`config.mk`:
```
export PLATFORM = ihp-sg13g2
export DESIGN_NAME = parity_frame_shift
export DESIGN_NICKNAME = d
export VERILOG_FILES = /design/src/rtl/parity_frame_shift.sv
export SDC_FILE = /design/constraint.sdc
export NUM_CORES = 1
export LEC_CHECK = 0
export BUFFER_PORTS_ARGS = -buffer_cell sg13g2_buf_2
export CORE_MARGIN = 18
export CORE_UTILIZATION = 25
export CTS_CLUSTER_DIAMETER = 100
export DETAILED_ROUTE_END_ITERATION = 16
export GPL_TIMING_DRIVEN = 1
export PLACE_DENSITY = 0.54
export SLEW_MARGIN = 20
export SYNTH_ARGS = -nofsm -noshare
export SYNTH_HDL_FRONTEND = slang
export SYNTH_SLANG_ARGS = --single-unit
```
`constraint.sdc`:
```
create_clock -name i_clk -period 0.8 [get_ports i_clk]
set_input_delay 0.16 -clock i_clk [delete_from_list [all_inputs] [get_ports i_clk]]
set_output_delay 0.16 -clock i_clk [all_outputs]
set_load 0.01 [all_outputs]
```
`src/rtl/parity_frame_shift.sv`:
```
// rtl/parity_frame_shift.sv - LSB-first data shift register with bit index and done flag
module parity_frame_shift #(
  parameter int DATA_W = 8
) (
  input  logic              i_clk,
  input  logic              i_rst_n,
  input  logic              i_clear,
  input  logic              i_load,
  input  logic [DATA_W-1:0] i_load_data,
  input  logic              i_shift,
  input  logic              i_bit,
  output logic [DATA_W-1:0] o_data,
  output logic              o_done
);

  localparam int IDX_W = (DATA_W > 1) ? $clog2(DATA_W) : 1;

  logic [IDX_W-1:0]  r_idx;
  logic [DATA_W-1:0] r_data;
  logic              w_last;

  // Index points at the slot the next shifted bit lands in.
  assign w_last = (r_idx == IDX_W'(DATA_W - 1));

  always_ff @(posedge i_clk or negedge i_rst_n) begin
    if (!i_rst_n) begin
      r_idx  <= '0;
      r_data <= '0;
    end else if (i_clear) begin
      r_idx  <= '0;
      r_data <= '0;
    end else if (i_load) begin
      r_idx  <= '0;
      r_data <= i_load_data;
    end else if (i_shift) begin
      r_data[r_idx] <= i_bit;
      r_idx         <= w_last ? '0 : r_idx + IDX_W'(1);
    end
  end

  assign o_data = r_data;
  assign o_done = w_last;

endmodule

```
==> qor.yml, run 1 <==
hold_path:
  min_path_type: "primary input to asynchronous set/reset pin"
sta:
  worst_slew_pin_slew_ns: 0.193
  skew_ns: 0.00686
  fmax_ghz: 1.22
  slew_headroom: 0.923
  rsz0062_at_grt: "yes"
  setup_viol: 1
  period_minus_slack_ns: 0.820
  maxSlewViolCount: 0
  finalCritPeriodShare: 1.03
  fin_hold_ws_ns: 0.172
  drv_fanout: 0
  hold_viol: 0
  setup_slack_ns: -0.0204
clock_network:
  root_buffer: "buf_4"
  cts_tree: "done"
  insertion_delay_ns: 0.17
  cts_made_buffers: 3
  max-clock-path-buffers: 2
  numClockSinks: 11
  cts_hold_buf: 0
  cts.htree.levels: 1
  clk_pin_slew_ns: 0.05
critical_path:
  worst-endpoint-arrival_ns: 0.66
  required_ns: 0.64
  ff2ff_path_depth: 4
  criticalPathCategory: "flip-flop to primary output"
  cp_max_fo: 6
  endpoint_kind: "primary output"
  cp-start-kind: "flip-flop"
final_layout:
  layout_common_cells: "buf_2 (27), buf_1 (13), nor2b_1 (9)"
  area_growth_pct: 30.8
  final_common_cell: "buf_2"
  diodes: 0
  final_nets: 130
  stdcell_area_um2: 1600
  stdcell_count: 115
  drive_gt1_frac: 0.400
synthesis:
  syn_area_per_cell_um2: 15.9
  synth-simple-area-share: 0.383
  synth_cells: 77
  synth_comb_area_leader: "simple AND/OR/NAND/NOR gates"
  synth_area_leaders: "dfrbpq_1 (44%), nor4_1 (8.0%), nor2b_1 (7.4%), or2_1 (5.9%), a21oi_1 (5.2%)"
  synth_compound_area_frac: 0.0518
  synth_top_area_frac: 0.439
  syn-num-nets: 91
  yosys.area.top_type: "dfrbpq_1"
  synth_mux_area_frac: 0.0148
  syn_area_um2: 1230
  ys.warnings.count: 1
  ys_seq_elements: 11
  synthXorXnorAreaFrac: 0.0355
  yosysUniqueCellTypes: 22
  ys_seq_area_frac: 0.439
die:
  start_util: 0.259
  core_um2: 4740
  fp.dieW_um: 106
  boundaryPins: 23
  core.rowCount: 18
  die_y_um: 106
  dieArea_um2: 11200
  tap_cells: 0
place:
  place_ws_ns: -0.00226
  dpl-instance-area_um2: 1430
  dp_cells: 105
  io_buffers: 22
  dp_hpwl_um: 2060
  place.gp.congestion: 0.535
grt:
  gr-total-overflow: 0
  antenna_found_initial: 0
  grt_pass1_vias: 688
  grt_max_degree: 9
  grt_first_pass_wirelength_um: 4360
  grtUsageTotal: 0.0370
route:
  ant_nets: 0
  vias: 638
  drc_errors: 0
  drt-pass1-iter-count: 4
  dr_wl_metal3_um: 1260
  dr_wl_metal4_um: 35
  drt_iter0_drc: 41
  routed_wl_um: 2790
  wire_per_inst_um: 24.2
  metal2Wirelength_um: 1490
  viasPerCell: 5.55
power:
  peakVddDrop_mv: 5.51
  p_leak_nw: 200
  power_density_nw_per_um2: 760
run:
  drv_cap: 0
status:
  failed_checks: "setup timing"
  status: "finished with violations"
## power breakdown
part           switching, W  total, W  internal [W]
clock              0.000129  0.000271      0.000142
sequential        0.0000108  0.000787      0.000777
combinational     0.0000786  0.000161     0.0000819
total              0.000218   0.00122       0.00100
## per-layer routing
metal / track usage / share of wire
Metal4: 0 / 0.013
Metal3: 0.0633 / 0.45
Metal2: 0.0876 / 0.53
Metal5: 0 / 0
## worst max-delay path, cell delays in order, from the launching register on
cell	delay, ns
dfrbpq_2	0.22
and2_1	0.10
and2_1	0.09
buf_2	0.08
## sequential cells by signal, summed over array words and instances (netlist names)
name    count
r_idx       3
o_data      8
## worst paths after layout
kind                                        from                     to  slack, ns
max                         r_idx[1]$_DFFE_PN0P_                 o_done      -0.02
max in group asynchronous                i_rst_n  o_data[0]$_DFFE_PN0P_       0.41
min                                      i_rst_n   r_idx[0]$_DFFE_PN0P_       0.17
min reg2reg                o_data[2]$_DFFE_PN0P_  o_data[2]$_DFFE_PN0P_       0.39
max reg2reg                 r_idx[2]$_DFFE_PN0P_  o_data[5]$_DFFE_PN0P_       0.01
min in group i_clk                i_load_data[0]  o_data[0]$_DFFE_PN0P_       0.17
## cell usage after synthesis
| cell | instances |
|---|---|
| a21oi_1 | 7 |
| and2_1 | 3 |
| and3_1 | 1 |
| buf_1 | 1 |
| buf_2 | 1 |
| buf_4 | 2 |
| buf_8 | 2 |
| dfrbpq_1 | 11 |
| mux2_1 | 1 |
| nand2_1 | 1 |
| nand2b_1 | 3 |
| nand3_1 | 1 |
| nand4_1 | 1 |
| nor2_1 | 3 |
| nor2b_1 | 10 |
| nor2b_2 | 1 |
| nor3_1 | 7 |
| nor3_2 | 1 |
| nor4_1 | 9 |
| or2_1 | 8 |
| xnor2_1 | 2 |
| xor2_1 | 1 |
## layout make-up
type                       count  area [um^2]
clock buffer                   3         43.5
timing repair buffer          40          339
multi-input combinational     60          671
sequential                    11          544
fill                         328         3130
clock inverter                 1         5.44
## cell families after synthesis
family,count (synthesis)
AO/OA/AOI/OAI,7
XOR/XNOR,3
buffers and inverters,6
flip-flops,11
multiplexers,1
AND/OR/NAND/NOR,49
## timing repair
item / in CTS / in global routing
setup endpoints to repair: 5 / 9
setup buffers: 5 / 1
resized for setup: 6 / 8
pin swaps: 1 / 6
## per-stage QoR
stage | power (W) | utilization | setup TNS, ns
after floorplan | 0.000873 | - | 0
after global placement | 0.000942 | 0.302 | 0
after detailed placement | 0.000943 | 0.302 | -0.00377
after CTS | 0.00121 | 0.325 | -0.0243
after global routing | 0.00126 | 0.339 | -0.209
final | 0.00122 | 0.339 | -0.0204
Power figures use the tool's default switching activity.
==> run 2, diff against run 1 <==
Settings changed: PLACE_DENSITY 0.54 to 0.46, RECOVER_POWER set to 100.
==> run 2 against run 1 <==
Against the previous run: the flow still finishes with violations (setup timing); routed wire length increased by 1.7%; hold slack worse by 0.014 ns; first-iteration DRC count decreased by 7.3%; via count increased by 2.7%; die area stayed put.
==> qor.yml, run 2 (same netlist as run 1, synthesis figures left out) <==
status:
  status: "finished with violations"  # unchanged
  failed_checks: "setup timing"  # unchanged
clock_network:
  root_buffer: "buf_4"  # unchanged
  insertion_delay_ns: 0.17  # about the same
  cts.htree.levels: 1  # unchanged
  max-clock-path-buffers: 2  # unchanged
  cts_tree: "done"  # unchanged
  cts_made_buffers: 3  # unchanged
  numClockSinks: 11  # unchanged
  clk_pin_slew_ns: 0.05  # about the same
sta:
  maxSlewViolCount: 0  # unchanged
  finalCritPeriodShare: 1.02  # was 1.03
  worst_slew_pin_slew_ns: 0.225  # was 0.193 ns
  fmax_ghz: 1.22  # about the same
  setup_slack_ns: -0.0174  # was -0.0204 ns
  hold_viol: 0  # unchanged
  period_minus_slack_ns: 0.817  # was 0.820 ns
  slew_headroom: 0.910  # was 0.923
  setup_viol: 1  # unchanged
  skew_ns: 0.00256  # was 0.00686 ns
  drv_fanout: 0  # unchanged
  rsz0062_at_grt: "yes"  # unchanged
power:
  power_frac_clock: 0.222  # about the same
  p_leak_nw: 195  # was 200 nW
  peakVddDrop_mv: 6.65  # was 5.51 mV
  power_density_nw_per_um2: 722  # was 760 nW/um^2
  power.switching_w: 0.000219  # was 0.000218 W
  sw_frac_of_total: 0.180  # was 0.179
  seqPwrFrac: 0.645  # was 0.646
  power.internal_w: 0.00100  # about the same
  p_comb_frac: 0.134  # was 0.132
hold_path:
  worstHoldPathCells: 2
  worstHoldEndpoint: "o_data[7]$_DFFE_PN0P_"
  hp-start: "i_clear"
  min_path_type: "primary input to flip-flop"  # was primary input to asynchronous set/reset pin
die:
  core.rowCount: 18  # unchanged
  boundaryPins: 23  # unchanged
  core_um2: 4740  # unchanged
  tap_cells: 0  # unchanged
  fp.dieW_um: 106  # unchanged
  dieArea_um2: 11200  # unchanged
  start_util: 0.259  # unchanged
  die_y_um: 106  # unchanged
route:
  vias: 655  # was 638
  wire_per_inst_um: 23.6  # was 24.2 um
  drt_iter0_drc: 38  # was 41
  drt-pass1-iter-count: 2  # was 4
  drc_errors: 0  # unchanged
  ant_nets: 0  # unchanged
  routed_wl_um: 2840  # was 2790 um
  viasPerCell: 5.46  # was 5.55
critical_path:
  critPathTopFamily: "flip-flops"  # unchanged
  r2r_slack_ns: 0.01  # about the same
  cp-start-kind: "flip-flop"  # unchanged
  criticalPathCategory: "flip-flop to primary output"  # unchanged
  cp_max_fo: 5  # was 6
  timing.rr.end: "o_data[4]$_DFFE_PN0P_"  # was o_data[5]$_DFFE_PN0P_
  ff2ff_path_depth: 4  # unchanged
  endpoint_kind: "primary output"  # unchanged
  worst-endpoint-arrival_ns: 0.66  # about the same
  required_ns: 0.64  # about the same
  r2r_start: "r_idx[2]$_DFFE_PN0P_"  # unchanged
  path_cells: "and2_2 -> and2_1 -> buf_2"  # was and2_1 -> and2_1 -> buf_2
  cpPeakStageDelay_ns: 0.21  # was 0.22 ns
  cp_num_buf_inv: 1  # unchanged
  slowest_stage: "dfrbpq_2"  # unchanged
grt:
  grt_first_pass_wirelength_um: 4360  # about the same
  antenna_found_initial: 0  # unchanged
  grt_pass1_vias: 716  # was 688
  grtUsageTotal: 0.0368  # was 0.0370
  grt_max_degree: 8  # was 9
  gr-total-overflow: 0  # unchanged
final_layout:
  diodes: 0  # unchanged
  largest_reg_flops: 8  # unchanged
  final_nets: 135  # was 130
  stdcell_count: 120  # was 115
  final_common_cell: "buf_1"  # was buf_2
  area_growth_pct: 37.7  # was 30.8%
  fillers: 323  # was 328
  layout_common_cells: "buf_1 (26), buf_2 (17), or2_1 (8), nor2b_1 (8), dfrbpq_1 (8)"  # was buf_2 (27), buf_1 (13), nor2b_1 (9)
  drive_gt1_frac: 0.358  # was 0.400
  stdcell_area_um2: 1690  # was 1600 um^2
place:
  io_buffers: 22  # unchanged
  place_ws_ns: -0.0130  # was -0.00226 ns
  dp_cells: 108  # was 105
  dp_hpwl_um: 2230  # was 2060 um
  dpl-instance-area_um2: 1460  # was 1430 um^2
  place.gp.congestion: 0.478  # was 0.535
run:
  drv_cap: 0  # unchanged
## run 2: power groups by stage
stage	registers [W]	logic [W]	clock network, W
floorplan	0.000800	0.0000731	0
global placement	0.000795	0.000150	0
detailed placement	0.000796	0.000150	0
CTS	0.000787	0.000157	0.000283
global route	0.000788	0.000181	0.000302
finish	0.000786	0.000163	0.000270
## run 2: stage by stage
stage / total power (W) / TNS [ns] / hold slack [ns] / util
5_1_grt: 0.00127 / -0.388 / 0.161 / 0.357
6_report: 0.00122 / -0.0174 / 0.157 / 0.357
3_3_place_gp: 0.000945 / -0.00170 / 0.337 / 0.307
2_1_floorplan: 0.000873 / 0 / 0.221 / -
4_1_cts: 0.00123 / -0.0313 / 0.150 / 0.334
3_5_place_dp: 0.000946 / -0.0130 / 0.338 / 0.307
## run 2: area by class of cell
type                       instances  area (um^2)  share of cell area
sequential                        11          544               0.322
clock inverter                     1         5.44             0.00322
timing repair buffer              45          381               0.226
clock buffer                       3         43.5              0.0258
multi-input combinational         60          715               0.423
## run 2: worst max path at each step
stage | cells after the start | to | from
after global routing | 3 | o_done | r_idx[2]$_DFFE_PN0P_
final | 3 | o_done | r_idx[2]$_DFFE_PN0P_
after CTS | 3 | o_done | r_idx[2]$_DFFE_PN0P_
after detailed placement | 4 | o_data[4]$_DFFE_PN0P_ | i_shift
after global placement | 4 | o_data[4]$_DFFE_PN0P_ | i_shift
after floorplan | 3 | o_data[7]$_DFFE_PN0P_ | r_idx[0]$_DFFE_PN0P_
## run 2: routing by layer
layer | track usage | vias to the layer above | wire length (um)
Metal3 | 0.0561 | 4 | 1130
Metal2 | 0.0964 | 286 | 1670
Metal4 | 0 | 0 | 29
Metal1 | - | 365 | -
Metal5 | 0 | - | 0
## run 2: repair_timing
item                                    CTS  global route
resized for setup                         8            15
hold endpoints to repair                  0             0
hold buffers                              0             0
cloned                                    0             0
endpoints found under the setup margin    6            11
pin swaps                                 3             1
setup buffers                             7             1
==> run 3, diff against run 2 <==
Settings changed: CORE_MARGIN 18 to 30, GPL_TIMING_DRIVEN 1 to unset.
==> run 3 against run 2 <==
Against the previous run: the run still ends with setup timing unresolved; worst setup slack better by 0.0064 ns; global-route usage is 1.3 points lower; largest cell class unchanged; clock skew is 0.00086 ns lower; sequential cell count stayed put; total power is 0.24% higher; hold slack better by 0.0098 ns; highest routed layer unchanged; critical endpoint unchanged.
==> qor.yml, run 3 (same netlist as run 1, synthesis figures left out) <==
sta:
  rsz0062_at_grt: "yes"  # unchanged
  worst_slew_pin_slew_ns: 0.241  # was 0.225 ns
  hold_viol: 0  # unchanged
  slew_headroom: 0.904  # was 0.910
  skew_ns: 0.00170  # was 0.00256 ns
  finalCritPeriodShare: 1.01  # was 1.02
  tns_ns: -0.0110  # was -0.0174 ns
  setup_slack_ns: -0.0110  # was -0.0174 ns
  fmax_ghz: 1.23  # was 1.22 GHz
  period_minus_slack_ns: 0.811  # was 0.817 ns
  setup_viol: 1  # unchanged
  maxSlewViolCount: 0  # unchanged
  drv_fanout: 0  # unchanged
power:
  peakVddDrop_mv: 4.20  # was 6.65 mV
  power.internal_w: 0.00101  # was 0.00100 W
  p_comb_frac: 0.140  # was 0.134
  sw_frac_of_total: 0.176  # was 0.180
  power_frac_clock: 0.215  # was 0.222
  power_density_nw_per_um2: 725  # was 722 nW/um^2
  p_leak_nw: 198  # was 195 nW
  seqPwrFrac: 0.644  # was 0.645
  power.switching_w: 0.000215  # was 0.000219 W
route:
  drt-pass1-iter-count: 4  # was 2
  routed_wl_um: 2990  # was 2840 um
  drc_errors: 0  # unchanged
  drt_iter0_drc: 18  # was 38
  vias: 626  # was 655
  wire_per_inst_um: 26.0  # was 23.6 um
  viasPerCell: 5.44  # was 5.46
  ant_nets: 0  # unchanged
critical_path:
  crit_start: "r_idx[1]$_DFFE_PN0P_"  # was r_idx[2]$_DFFE_PN0P_
  criticalPathCategory: "flip-flop to primary output"  # unchanged
  cp-start-kind: "flip-flop"  # unchanged
  cp_max_fo: 3  # was 5
  worst-endpoint-arrival_ns: 0.65  # was 0.66 ns
  path_cells: "and2_1 -> and2_1 -> buf_2"  # was and2_2 -> and2_1 -> buf_2
  slowest_stage: "dfrbpq_2"  # unchanged
  endpoint_kind: "primary output"  # unchanged
  cpPeakStageDelay_ns: 0.21  # about the same
  required_ns: 0.64  # about the same
  r2r_start: "r_idx[0]$_DFFE_PN0P_"  # was r_idx[2]$_DFFE_PN0P_
  cp_common_cell: "and2_1"
clock_network:
  cts_tree: "done"  # unchanged
  root_buffer: "buf_4"  # unchanged
  clk_pin_slew_ns: 0.04  # was 0.05 ns
  cts.htree.levels: 1  # unchanged
  max-clock-path-buffers: 2  # unchanged
  cts_hold_buf: 0  # unchanged
  numClockSinks: 11  # unchanged
  cts_made_buffers: 3  # unchanged
  insertion_delay_ns: 0.17  # about the same
status:
  failed_checks: "setup timing"  # unchanged
  status: "finished with violations"  # unchanged
hold_path:
  min_path_type: "primary input to flip-flop"  # unchanged
  hp-start: "i_load_data[1]"  # was i_clear
die:
  dieArea_um2: 16900  # was 11200 um^2
  core.rowCount: 18  # unchanged
  core_um2: 4740  # unchanged
  fp.dieW_um: 130  # was 106 um
  boundaryPins: 23  # unchanged
  die_y_um: 130  # was 106 um
  tap_cells: 0  # unchanged
  start_util: 0.259  # unchanged
grt:
  grt_first_pass_wirelength_um: 4490  # was 4360 um
  grtUsageTotal: 0.0242  # was 0.0368
  grt_max_degree: 9  # was 8
  antenna_found_initial: 0  # unchanged
  gr-total-overflow: 0  # unchanged
  grt_pass1_vias: 673  # was 716
final_layout:
  final_nets: 130  # was 135
  area_growth_pct: 37.4  # was 37.7%
  final_common_cell: "buf_1"  # unchanged
  diodes: 0  # unchanged
  largest_reg_flops: 8  # unchanged
  drive_gt1_frac: 0.391  # was 0.358
  stdcell_count: 115  # was 120
  layout_common_cells: "buf_1 (20), buf_2 (15), or2_1 (8), nor2b_1 (8), dfrbpq_1 (8)"  # was buf_1 (26), buf_2 (17), or2_1 (8), nor2b_1 (8), dfrbpq_1 (8)
run:
  drv_cap: 0  # unchanged
place:
  dp_hpwl_um: 2410  # was 2230 um
  io_buffers: 22  # unchanged
  place.gp.congestion: 0.499  # was 0.478
  dp_cells: 105  # was 108
  place_ws_ns: -0.0146  # was -0.0130 ns
==> run 3: cell types whose count changed in the layout (fill, tap and decap cells not counted), sizes merged <==
cell,previous run,this run
buf,48,43
==> run 3: power by group through the flow <==
stage | Sequential [W] | Clock [W] | Combinational [W]
3_3_place_gp | 0.000795 | 0 | 0.000151
4_1_cts | 0.000788 | 0.000275 | 0.000153
6_report | 0.000787 | 0.000263 | 0.000171
2_1_floorplan | 0.000800 | 0 | 0.0000731
5_1_grt | 0.000789 | 0.000296 | 0.000189
3_5_place_dp | 0.000796 | 0 | 0.000151
==> run 3: path summary, 6_finish.rpt <==
kind | cells past startpoint | slack, ns | to
hold / removal | 3 | 0.17 | o_data[1]$_DFFE_PN0P_
min in group asynchronous | 1 | 0.36 | o_data[0]$_DFFE_PN0P_
setup / recovery | 3 | -0.01 | o_done
hold reg to reg | 3 | 0.40 | o_data[1]$_DFFE_PN0P_
setup reg to reg | 5 | 0 | o_data[4]$_DFFE_PN0P_
max in group asynchronous | 2 | 0.26 | o_data[5]$_DFFE_PN0P_
==> run 3: repair_timing <==
| action | in CTS | in global routing |
|---|---|---|
| gates resized for setup | 4 | 20 |
| setup buffers | 4 | 2 |
| pin swaps | 1 | 4 |
| setup endpoints to repair | 6 | 10 |
==> run 3: critical path: cells and delay by family (launching register included) <==
kind | cells | cell delay [ns]
DFF | 1 | 0.21
buffers and inverters | 1 | 0.08
and+or+nand+nor | 2 | 0.19
==> run 3: cell type report <==
type	instances	area (um^2)
clock inverters	1	5.44
fillers	321	3050
multi-input cells	60	711
clock buffers	3	43.5
repair buffers	40	381
flip-flops and latches	11	544
==> run 3: through the flow <==
stage / cell area (um^2) / util / power (W) / hold WS (ns)
after CTS: 1530 / 0.323 / 0.00122 / 0.161
final: 1690 / 0.356 / 0.00122 / 0.167
after global routing: 1690 / 0.356 / 0.00127 / 0.168
after floorplan: 1230 / - / 0.000873 / 0.221
after global placement: 1440 / 0.304 / 0.000946 / 0.343
after detailed placement: 1440 / 0.304 / 0.000947 / 0.344
==> run 3: per-layer routing <==
| metal | track usage | up-vias | wire [um] |
|---|---|---|---|
| Metal5 | 0 | - | 0 |
| Metal4 | 0 | 0 | 50 |
| Metal3 | 0.0376 | 8 | 1200 |
| Metal2 | 0.0619 | 266 | 1740 |
| Metal1 | - | 352 | - |
